**src/rtl/rgb2raw_mosaic.sv**
```systemverilog
// RGB to Bayer RAW re-mosaic: picks one colour per pixel from the Bayer phase
// of internal x/y counters, tags line/frame markers, and drives a 2-entry skid output.
module rgb2raw_mosaic #(
  parameter int DW      = 12,
  parameter int WIDTH   = 1920,
  parameter int HEIGHT  = 1080,
  parameter int PATTERN = 0
) (
  input  logic          clk,
  input  logic          rst,
  input  logic [DW-1:0] i_r,
  input  logic [DW-1:0] i_g,
  input  logic [DW-1:0] i_b,
  input  logic          i_valid,
  input  logic          i_sof,
  output logic          o_ready,
  output logic [DW-1:0] o_data,
  output logic          o_valid,
  output logic          o_sof,
  output logic          o_eol,
  output logic          o_eof,
  output logic          o_x_odd,
  output logic          o_y_odd,
  input  logic          i_ready,
  output logic          o_err_sof
);

  localparam int XW = (WIDTH > 1) ? $clog2(WIDTH) : 1;
  localparam int YW = (HEIGHT > 1) ? $clog2(HEIGHT) : 1;
  // Packed sample layout: {data, sof, eol, eof, x_odd, y_odd}
  localparam int PW = DW + 5;
  localparam logic [XW-1:0] X_LAST = XW'(WIDTH - 1);
  localparam logic [YW-1:0] Y_LAST = YW'(HEIGHT - 1);
  localparam logic [1:0]    PAT    = 2'(PATTERN);

  logic [XW-1:0] x_q, x_d, px;
  logic [YW-1:0] y_q, y_d, py;
  logic          main_valid_q, main_valid_d;
  logic          skid_valid_q, skid_valid_d;
  logic [PW-1:0] main_q, main_d, skid_q, skid_d, pix;
  logic          err_q, err_d;
  logic          accept, xfer, at_origin;
  logic [1:0]    ph;
  logic [DW-1:0] sel;

  always_comb begin
    accept    = i_valid & ~skid_valid_q;
    xfer      = main_valid_q & i_ready;
    at_origin = (x_q == '0) && (y_q == '0);

    // An accepted SOF forces this pixel to the frame origin
    px = i_sof ? '0 : x_q;
    py = i_sof ? '0 : y_q;

    ph = {py[0], px[0]} ^ PAT;
    case (ph)
      2'b00:   sel = i_r;
      2'b11:   sel = i_b;
      default: sel = i_g;
    endcase

    pix = {sel,
           (px == '0) && (py == '0),
           px == X_LAST,
           (px == X_LAST) && (py == Y_LAST),
           px[0],
           py[0]};

    x_d = x_q;
    y_d = y_q;
    if (accept) begin
      if (px == X_LAST) begin
        x_d = '0;
        y_d = (py == Y_LAST) ? '0 : py + 1'b1;
      end else begin
        x_d = px + 1'b1;
        y_d = py;
      end
    end

    err_d = accept & i_sof & ~at_origin;

    main_valid_d = main_valid_q;
    main_d       = main_q;
    skid_valid_d = skid_valid_q;
    skid_d       = skid_q;
    if (!main_valid_q || xfer) begin
      // Skid always drains first so ordering is preserved
      if (skid_valid_q) begin
        main_d       = skid_q;
        main_valid_d = 1'b1;
        skid_valid_d = 1'b0;
      end else begin
        main_valid_d = accept;
        if (accept) main_d = pix;
      end
    end else if (accept) begin
      skid_d       = pix;
      skid_valid_d = 1'b1;
    end
  end

  always_ff @(posedge clk) begin
    if (!rst) begin
      x_q          <= '0;
      y_q          <= '0;
      main_valid_q <= 1'b0;
      skid_valid_q <= 1'b0;
      main_q       <= '0;
      skid_q       <= '0;
      err_q        <= 1'b0;
    end else begin
      x_q          <= x_d;
      y_q          <= y_d;
      main_valid_q <= main_valid_d;
      skid_valid_q <= skid_valid_d;
      main_q       <= main_d;
      skid_q       <= skid_d;
      err_q        <= err_d;
    end
  end

  assign o_ready   = ~skid_valid_q;
  assign o_valid   = main_valid_q;
  assign o_data    = main_q[PW-1 -: DW];
  assign o_sof     = main_q[4];
  assign o_eol     = main_q[3];
  assign o_eof     = main_q[2];
  assign o_x_odd   = main_q[1];
  assign o_y_odd   = main_q[0];
  assign o_err_sof = err_q;

endmodule
```
**config.mk**
```make
export PLATFORM = asap7
export DESIGN_NAME = rgb2raw_mosaic
export DESIGN_NICKNAME = d
export VERILOG_FILES = /design/src/rtl/rgb2raw_mosaic.sv
export SDC_FILE = /design/constraint.sdc
export NUM_CORES = 1
export LEC_CHECK = 0
export BUFFER_PORTS_ARGS = -buffer_cell BUFx2_ASAP7_75t_R
export CAP_MARGIN = 20
export CORE_MARGIN = 2
export CORE_UTILIZATION = 25
export CORNER = TC
export DETAILED_ROUTE_END_ITERATION = 12
export GPL_TIMING_DRIVEN = 0
export SYNTH_ARGS = -nofsm -noshare
export SYNTH_HDL_FRONTEND = slang
export SYNTH_SLANG_ARGS = --single-unit
```
**constraint.sdc**
```tcl
# times in ps, capacitances in fF
create_clock -name clk -period 290 [get_ports clk]
set_input_delay 14.5 -clock clk [delete_from_list [all_inputs] [get_ports clk]]
set_output_delay 14.5 -clock clk [all_outputs]
set_load 1 [all_outputs]
```
**asap7_excerpts/config.mk**
```make
# Excerpt of asap7/config.mk
# A value set with ?= is a default, which the design's own settings replace.
export DONT_USE_CELLS          = *x1p*_ASAP7* *xp*_ASAP7*
export DONT_USE_CELLS          += SDF* ICG*
export MIN_ROUTING_LAYER       ?= M2
export MIN_CLK_ROUTING_LAYER   ?= M4
export MAX_ROUTING_LAYER       ?= M7
```
**asap7_excerpts/tech.lef**
```lef
# Excerpt of asap7/lef/asap7_tech_1x_201209.lef
LAYER M2
  TYPE ROUTING ;
  DIRECTION HORIZONTAL ;
  WIDTH 0.018 ;
  PITCH 0.045 0.036 ;
END M2
LAYER M3
  TYPE ROUTING ;
  DIRECTION VERTICAL ;
  PITCH 0.036 ;
  WIDTH 0.018 ;
END M3
LAYER M4
  TYPE ROUTING ;
  DIRECTION HORIZONTAL ;
  PITCH 0.048 ;
  WIDTH 0.024 ;
END M4
LAYER M5
  TYPE ROUTING ;
  DIRECTION VERTICAL ;
  PITCH 0.048 ;
  WIDTH 0.024 ;
END M5
LAYER M6
  TYPE ROUTING ;
  DIRECTION HORIZONTAL ;
  PITCH 0.064 ;
  WIDTH 0.032 ;
END M6
LAYER M7
  TYPE ROUTING ;
  DIRECTION VERTICAL ;
  PITCH 0.064 ;
  WIDTH 0.032 ;
  TYPE ROUTING ;
  DIRECTION VERTICAL ;
END M7
# Excerpt of asap7/lef/asap7sc7p5t_28_R_1x_220121a.lef
SITE asap7sc7p5t
  CLASS CORE ;
  SIZE 0.054 BY 0.270 ;
END asap7sc7p5t
```
**asap7_excerpts/setRC.tcl**
```tcl
# Excerpt of asap7/setRC.tcl
# Resistance in kohm and capacitance in fF, per um of wire. Final timing uses extracted values instead.
set_layer_rc -layer M2 -resistance 4.62311E-02 -capacitance 1.84542E-01
set_layer_rc -layer M3 -resistance 3.63251E-02 -capacitance 1.53955E-01
set_layer_rc -layer M4 -resistance 2.03083E-02 -capacitance 1.89434E-01
set_layer_rc -layer M5 -resistance 1.93005E-02 -capacitance 1.71593E-01
set_layer_rc -layer M6 -resistance 1.18619E-02 -capacitance 1.76146E-01
set_layer_rc -layer M7 -resistance 1.25311E-02 -capacitance 1.47030E-01
set_wire_rc -signal -resistance 3.23151E-02 -capacitance 1.73323E-01
set_wire_rc -clock -resistance 5.13971E-02 -capacitance 1.44549E-01
```
**asap7_excerpts/cells.lib**
```liberty
/* Parts of the Liberty data used for synthesis and timing (excerpt, values as in the source). It
   holds, for a selection of cell families, the type with the most total area after synthesis. It
   also covers part of the worst setup path after synthesis. Some of that path's arcs have their
   delay table, with only the index points near the path's slews and loads. Of an arc's conditions,
   only those that set its delay on the path are kept. The other tables are samples, cut to their
   first index points. All files have the units and conditions of the first. Other cells, attributes
   and tables are omitted. */
/* asap7/lib/NLDM/asap7sc7p5t_AO_RVT_TT_nldm_211120.lib.gz */
library (asap7sc7p5t_AO_RVT_TT_nldm_211120) {
  delay_model : table_lookup;
  capacitive_load_unit (1,ff);
  leakage_power_unit : "1pW";
  time_unit : "1ps";
  voltage_unit : "1V";
  nom_temperature : 25;
  nom_voltage : 0.7;
  operating_conditions (PVT_0P7V_25C) {
    process : 1;
    temperature : 25;
    voltage : 0.7;
  }
  cell (AO21x1_ASAP7_75t_R) {
    area : 0.08748;
    leakage_power () {
      value : 121.333;
    }
    pin (Y) {
      direction : output;
      function : "(A1 * A2) + (B)";
      max_capacitance : 46.08;
    }
    pin (A1) {
      direction : input;
      capacitance : 0.556025;
    }
    pin (A2) {
      direction : input;
      capacitance : 0.57002;
    }
    pin (B) {
      direction : input;
      capacitance : 0.570737;
    }
  }
}
/* asap7/lib/NLDM/asap7sc7p5t_OA_RVT_TT_nldm_211120.lib.gz */
library (asap7sc7p5t_OA_RVT_TT_nldm_211120) {
  lu_table_template (delay_template_7x7_x1) {
    variable_1 : input_net_transition;
    variable_2 : total_output_net_capacitance;
  }
  power_lut_template (power_template_7x7_x1) {
    variable_1 : input_transition_time;
    variable_2 : total_output_net_capacitance;
  }
  cell (OA211x2_ASAP7_75t_R) {
    area : 0.11664;
    leakage_power () {
      value : 158.446;
    }
    pin (Y) {
      direction : output;
      function : "(A1 * B * C) + (A2 * B * C)";
      max_capacitance : 92.16;
      timing () {
        related_pin : "C";
        timing_sense : positive_unate;
        timing_type : combinational;
        when : "(A1 * A2 * B)";
        cell_fall (delay_template_7x7_x1) {
          index_1 ("10, 20, 40");
          index_2 ("1.44, 2.88, 5.76");
          values ( \
            "38.6479, 42.7264, 49.1665", \
            "42.104, 46.1781, 52.5883", \
            "49.774, 53.8421, 60.2916" \
          );
        }
      }
      internal_power () {
        related_pin : "C";
        when : "(!A1 * A2 * B)";
        rise_power (power_template_7x7_x1) {
          index_1 ("5, 10, 20");
          index_2 ("1.44, 2.88");
          values ( \
            "0.182451, 0.188444", \
            "0.18054, 0.186668", \
            "0.179179, 0.184837" \
          );
        }
      }
    }
    pin (A1) {
      direction : input;
      capacitance : 0.488092;
    }
    pin (A2) {
      direction : input;
      capacitance : 0.516908;
    }
    pin (B) {
      direction : input;
      capacitance : 0.393812;
    }
    pin (C) {
      direction : input;
      capacitance : 0.404454;
    }
  }
}
/* asap7/lib/NLDM/asap7sc7p5t_SEQ_RVT_TT_nldm_220123.lib */
library (asap7sc7p5t_SEQ_RVT_TT_nldm_220123) {
  lu_table_template (delay_template_7x7) {
    variable_1 : input_net_transition;
    variable_2 : total_output_net_capacitance;
  }
  power_lut_template (passive_power_template_7x1) {
    variable_1 : input_transition_time;
  }
  cell (DFFHQNx1_ASAP7_75t_R) {
    area : 0.2916;
    leakage_power () {
      value : 229.737;
    }
    pin (QN) {
      direction : output;
      function : "IQN";
      max_capacitance : 46.08;
      timing () {
        related_pin : "CLK";
        timing_sense : non_unate;
        timing_type : rising_edge;
        cell_fall (delay_template_7x7) {
          index_1 ("5, 10, 20");
          index_2 ("2.88, 5.76");
          values ( \
            "58.9449, 71.3712", \
            "60.6831, 73.1098", \
            "63.9543, 76.3841" \
          );
        }
      }
    }
    pin (CLK) {
      direction : input;
      capacitance : 0.474736;
      internal_power () {
        when : "(!D * !QN)";
        fall_power (passive_power_template_7x1) {
          index_1 ("5, 10");
          values ( \
            "0.573837, 0.570405" \
          );
        }
      }
    }
    pin (D) {
      direction : input;
      capacitance : 0.558822;
    }
    ff (IQN,IQNN) {
      clocked_on : "CLK";
      next_state : "!D";
    }
  }
}
/* asap7/lib/NLDM/asap7sc7p5t_SIMPLE_RVT_TT_nldm_211120.lib.gz */
library (asap7sc7p5t_SIMPLE_RVT_TT_nldm_211120) {
  lu_table_template (delay_template_7x7_x1) {
    variable_1 : input_net_transition;
    variable_2 : total_output_net_capacitance;
  }
  cell (NAND2x1_ASAP7_75t_R) {
    area : 0.08748;
    leakage_power () {
      value : 91.2355;
    }
    pin (Y) {
      direction : output;
      function : "(!A) + (!B)";
      max_capacitance : 46.08;
    }
    pin (A) {
      direction : input;
      capacitance : 0.990183;
    }
    pin (B) {
      direction : input;
      capacitance : 0.990331;
    }
  }
  cell (NOR2x1_ASAP7_75t_R) {
    area : 0.08748;
    leakage_power () {
      value : 82.0628;
    }
    pin (Y) {
      direction : output;
      function : "(!A * !B)";
      max_capacitance : 46.08;
    }
    pin (A) {
      direction : input;
      capacitance : 1.00136;
    }
    pin (B) {
      direction : input;
      capacitance : 1.01718;
    }
  }
  cell (OR3x2_ASAP7_75t_R) {
    area : 0.10206;
    pin (Y) {
      direction : output;
      function : "(A) + (B) + (C)";
      max_capacitance : 92.16;
      timing () {
        related_pin : "A";
        timing_sense : positive_unate;
        timing_type : combinational;
        cell_fall (delay_template_7x7_x1) {
          index_1 ("20, 40");
          index_2 ("1.44, 2.88, 5.76");
          values ( \
            "36.3587, 40.5017, 47.1283", \
            "42.4764, 46.6006, 53.2146" \
          );
        }
      }
    }
    pin (A) {
      direction : input;
      capacitance : 0.59146;
    }
    pin (B) {
      direction : input;
      capacitance : 0.551112;
    }
    pin (C) {
      direction : input;
      capacitance : 0.58047;
    }
  }
  cell (OR4x1_ASAP7_75t_R) {
    area : 0.10206;
    pin (Y) {
      direction : output;
      function : "(A) + (B) + (C) + (D)";
      max_capacitance : 46.08;
      timing () {
        related_pin : "C";
        timing_sense : positive_unate;
        timing_type : combinational;
        cell_fall (delay_template_7x7_x1) {
          index_1 ("20, 40");
          index_2 ("1.44, 2.88, 5.76");
          values ( \
            "43.1296, 49.7185, 60.7637", \
            "46.9748, 53.553, 64.5761" \
          );
        }
      }
    }
    pin (A) {
      direction : input;
      capacitance : 0.596175;
    }
    pin (B) {
      direction : input;
      capacitance : 0.551855;
    }
    pin (C) {
      direction : input;
      capacitance : 0.547777;
    }
    pin (D) {
      direction : input;
      capacitance : 0.567232;
    }
  }
}
```
**Word level (Yosys, flattened, before mapping)**

Index checks and enable logic that the tools add are counted.

- Word-level logic and storage cells: 43
- Register bits after elaboration: 59
- Input bits: 41

- Bitwise operators: 8
- Multiplexer cells: 9
- Equal/unequal tests: 3
- $add $sub $neg: 2
- Reduce and logical (&&, ||, !) cells: 14

Operator list:

| kind | number |
|---|---|
| $mux W11 | 5 |
| $logic_not A11 Y1 | 4 |
| $mux W17 | 2 |
| $pmux W12 S2 | 1 |
| $add A11 B1 Y11 const B | 2 |
| $eq A11 B11 Y1 const B | 2 |
| $and A1 B1 Y1 | 4 |
| $not A1 Y1 | 4 |
| $reduce_and A2 Y1 | 2 |
| $logic_and A1 B1 Y1 | 3 |
| $eq A2 B2 Y1 const B | 1 |
| $logic_not A2 Y1 | 1 |
| $reduce_bool A2 Y1 | 1 |
| $reduce_or A2 Y1 | 1 |
| $logic_not A1 Y1 | 1 |
| $logic_or A1 B1 Y1 | 1 |
| $mux W1 | 1 |

**Logic depth before layout (Yosys ltp)**

- Word-level depth: 5
- Mapped depth: 7

**Worst setup path after synthesis**

OpenSTA, ideal clock, no wires.

- Path kind: register to register
- From: register x_q[5]
- To: register y_q[5]
- Period minus slack after synthesis: 293.4 ps
- Slack: -3.4 ps
- Buffers on the path: 0
- Library setup time: 6.8 ps
- Cell stages (with the launch flop): 6
- Arrival: 286.6 ps
- Cells stage by stage: DFFHQNx1 OR5x1 OR4x1 OR3x2 OA211x2 OA211x2

- Longest elaborated chain between the ends: 3

RTL lines:

| what | RTL line | source |
|---|---|---|
| from (decl) | 36 | `logic [XW-1:0] x_q, x_d, px;` |
| from (signal assigned) | 105 | `x_q <= '0;` |
| from (signal assigned) | 113 | `x_q <= x_d;` |
| $mux W11 | 52 | `px = i_sof ? '0 : x_q;` |
| $eq A11 B11 Y1 | 72 | `if (px == X_LAST) begin` |
| $mux W11 | 72 |  |
| to (signal assigned) | 114 | `y_q <= y_d;` |
| to (decl) | 37 | `logic [YW-1:0] y_q, y_d, py;` |

No other way between the ends.
A chain may end at the register's enable or synchronous reset.

**Worst setup path in the final report**

- From: register y_q[1]
- To: register y_q[8]

- Longest elaborated chain between the ends: 4
- Elaborated cells between the ends (all ways): 5
- Those cells by class: add/sub: 1; eq/ne: 1; mux: 3

RTL lines:

| what | RTL line | source |
|---|---|---|
| $mux W11 * | 53 | `py = i_sof ? '0 : y_q;` |
| $add A11 B1 Y11 or $eq A11 B11 Y1 (tied branches) | 74 | `y_d = (py == Y_LAST) ? '0 : py + 1'b1;` |
| $mux W11 * | 74 |  |
| $mux W11 * | 72 |  |

Every way passes the cells marked *; elsewhere a longest branch is shown, timed or not.

**Use of the excerpt's cells after synthesis**

Cells by type:

| cell | number | area (µm²) |
|---|---|---|
| DFFHQNx1 | 59 | 17.204 |
| OA211x2 | 43 | 5.016 |
| NAND2x1 | 41 | 3.587 |
| AO21x1 | 36 | 3.149 |
| NOR2x1 | 29 | 2.537 |
| OR4x1 | 8 | 0.816 |
| OR3x2 | 1 | 0.102 |
| other types (19) | 182 | 15.528 |
| total | 399 | 47.939 |

**Worst setup path after synthesis, arc by arc**

OpenSTA, ideal clock, no wires.

- Path kind: register to register
- Launch clock arrival: 0.0 ps

Arc by arc:

| cell | arc | transitions | slew at the input (ps) | load (fF) | cell delay (ps) |
|---|---|---|---|---|---|
| DFFHQNx1 | CLK to QN | rise to fall | 0.0 | 3.03 | 57.9 |
| OR5x1 | C to Y | fall to fall | 35.9 | 3.69 | 64.4 |
| OR4x1 | C to Y | fall to fall | 36.8 | 2.15 | 49.6 |
| OR3x2 | A to Y | fall to fall | 24.1 | 3.59 | 43.4 |
| OA211x2 | C to Y | fall to fall | 22.0 | 0.52 | 40.3 |
| OA211x2 | A2 to Y | fall to fall | 12.4 | 0.56 | 31.2 |

- Arrival: 286.6 ps
- Data required time: 283.2 ps
- Slack: -3.4 ps

==> flow_metrics.tcl <==
set metrics [dict create \
    p_int_mw 0.405 \
    die_h_um 17.8 \
    instances_no_fill 591 \
    gp_congestion 0.578 \
    cp_data_arrival_time_ps 351 \
    switchingPower_mw 0.143 \
    timing.rr.end "y_q[8]" \
    n_fill_cell 876 \
    drv_cap 0 \
    synth_comb_area_leader "simple AND/OR/NAND/NOR gates" \
    wirelength_um 1250 \
    required_ps 349 \
    clock_latency_ps 63 \
    cts_max_path_buffers 2 \
    dpl.hpwl_um 932 \
    start_util 0.258 \
    grt_util_all_layers 0.0464 \
    synth_compound_area_frac 0.266 \
    syn_nets 440 \
    dieArea_sq_um 319 \
    slew_violations 0 \
    min_to "o_err_sof" \
    syn_to_final_growth_pct 22.1 \
    synthCells 399 \
    whs_ps 5.00 \
    synth_cell_types 26 \
    die_w_um 17.8 \
    combPwrFrac 0.161 \
    portBuffers 60 \
    synth_seq_cells 59 \
    ys_seq_area_frac 0.359 \
    dp_slack_ps -24.5 \
    fin_skew_ps 3.65 \
    min_period_ps 292 \
    fin_crit_sh 1.01 \
    clock-root-buffer "BUFx4" \
    power.leakage_nw 53.0 \
    wl_per_cell_um 2.11 \
    ys_warn_count 1 \
    ctsHtreeMaxLevel 3 \
    yosys.area.top_type_share 0.359 \
    drtIter0Drc 108 \
    hold_path.class "in2reg" \
    relSlewSlack 0.802 \
    p_seq_frac 0.474 \
    fin_ws_ps -2.17 \
    crit_fanout 5 \
    nNetsFinal 527 \
    vias 4073 \
    stdcell_area_sq_um 58.5 \
    power_density_nw_per_um2 9360 \
    final-setup-viol-count 2 \
    yosys.area_share.adder 0 \
    io_pins 61 \
    cp-end-kind "flop" \
    vias_per_cell 6.89 \
    fmax_ghz 3.42 \
    worst-setup-path-type "reg2reg" \
    rrSetupSlack_ps -2 \
    rsz0062_at_grt "true" \
    p_clk_frac 0.364 \
    finalSetupTns_ps -3.76 \
    cts_tree "done" \
    worstSetupStartpointType "flop" \
    synth-xor-area-share 0.0137 \
    num_rows 50 \
    status "complete, but fails checks" \
    clk_pin_slew_ps 21 \
    r2r_start "y_q[1]" \
    numCtsBuffers 9 \
    async_flop_share 0 \
    dp_cells 559 \
    place_area_sq_um 55.2 \
    hp-start "i_valid" \
    ir_drop_v 0.00213 \
    grt_overflow 0 \
    grt_max_degree 11 \
    post-synth-top-count-cell "DFFHQNx1" \
    cts_sinks 59 \
    avgSynthCellArea_sq_um 0.120 \
    syn_area_sq_um 47.9 \
    hold_viol_final 0 \
    min_delay_path_depth 3 \
    synth_commonest_cells "DFFHQNx1 (59), INVx1 (43), OA211x2 (43)" \
    drc 0 \
    tightestPinTransition_ps 63.4 \
    netSwitchingFraction 0.261 \
    drive_gt1_frac 0.430 \
    grt_pass1_wl_um 1910 \
    failed_checks "negative setup slack" \
    synth_flop_cell "DFFHQNx1" \
    synth.largest_area_cell "DFFHQNx1" \
    diodes 0 \
    yosys.area_share.simple 0.275 \
    core_sq_um 186 \
    grt_pass1_vias 3754 \
    ant_nets 0 \
    worstRegToRegCells 5 \
    yosys-top-cells-area "DFFHQNx1 (36%), OA211x2 (10%), NAND2x1 (7.5%)" \
    dr.pass1.iters 4 \
]
## registers in the layout (all words and copies together), names as in the netlist
| name | count |
|---|---|
| main_q | 17 |
| y_q | 11 |
| x_q | 11 |
| skid_q | 17 |
| skid_valid_q | 1 |
| o_valid | 1 |
| o_err_sof | 1 |
## power groups by stage
stage	Sequential [mW]	Clock, mW	Combinational, mW
final	0.260	0.200	0.0883
after global routing	0.260	0.210	0.0934
after CTS	0.260	0.201	0.0887
after detailed placement	0.270	0	0.0861
after global placement	0.270	0	0.0859
after floorplan	0.269	0	0.0604
## through the flow
step	power (mW)	utilization
detailed placement	0.356	0.297
floorplan	0.330	-
global placement	0.356	0.297
CTS	0.550	0.313
finish	0.548	0.315
global route	0.563	0.315
## cells by family (layout without fill, tap and decap cells)
group / Yosys count / in the layout
flops: 59 / 59
simple gates: 142 / 142
compound gates: 121 / 121
xor+xnor: 4 / 4
buf+inv: 73 / 165
## repair_timing
action / 4_1_cts / 5_1_grt
setup buffers: 10 / 4
endpoints found under the hold margin: 4 / 0
hold buffers: 3 / 0
cloned: 0 / 0
gates resized for setup: 3 / 4
endpoints found under the setup margin: 13 / 17
pin swaps: 12 / 5
## critical path, cell delays in order, from the launching register on
cell and delay, ps:
DFFHQNx1 70, OR4x1 53, OR5x1 45, OR5x1 57, OR3x1 32, AO32x1 29
## cells in the final DEF (no fill, tap or decap), drive strengths merged
master / count
OR4: 8
AND2: 9
OR2: 6
NAND2: 41
NAND3: 1
OA21: 22
AND5: 4
AND3: 14
AO32: 14
OR3: 13
XNOR2: 4
NOR3: 1
AOI21: 3
AO33: 1
NOR2: 29
OR5: 8
INV: 46
AO21: 36
OA211: 43
AND4: 8
DFFHQN: 59
BUF: 119
OAI21: 2
## per-layer routing
layer  vias to the layer above  wire length [um]  global-route usage
M1                        1591                 -                   -
M2                        2198               493               0.102
M3                         245               596              0.0906
M4                          39               111              0.0176
M5                           0                47              0.0168
M6                           0                 0                   0
M7                           -                 0                   0
## final cells by class
class | count | area (sq um) | area share
Sequential cell | 59 | 17.2 | 0.294
Inverter | 43 | 1.88 | 0.0321
Buffer | 29 | 2.23 | 0.0381
Tap cell | 100 | 2.92 | 0.0498
Clock buffer | 13 | 1.62 | 0.0276
Timing Repair Buffer | 77 | 5.82 | 0.0994
Multi-Input combinational cell | 267 | 26.6 | 0.455
Clock inverter | 3 | 0.219 | 0.00374
## worst max-delay path by stage
stage	slack, ps	startpoint	end	depth (start not counted)
floorplan	-3	x_q[5]	y_q[5]	5
global placement	-22	x_q[0]	y_q[10]	6
detailed placement	-24	x_q[0]	y_q[10]	6
CTS	-2	y_q[0]	y_q[10]	6
global route	-7	y_q[1]	y_q[8]	5
finish	-2	y_q[1]	y_q[8]	5
(Power assumes the default switching activity.)
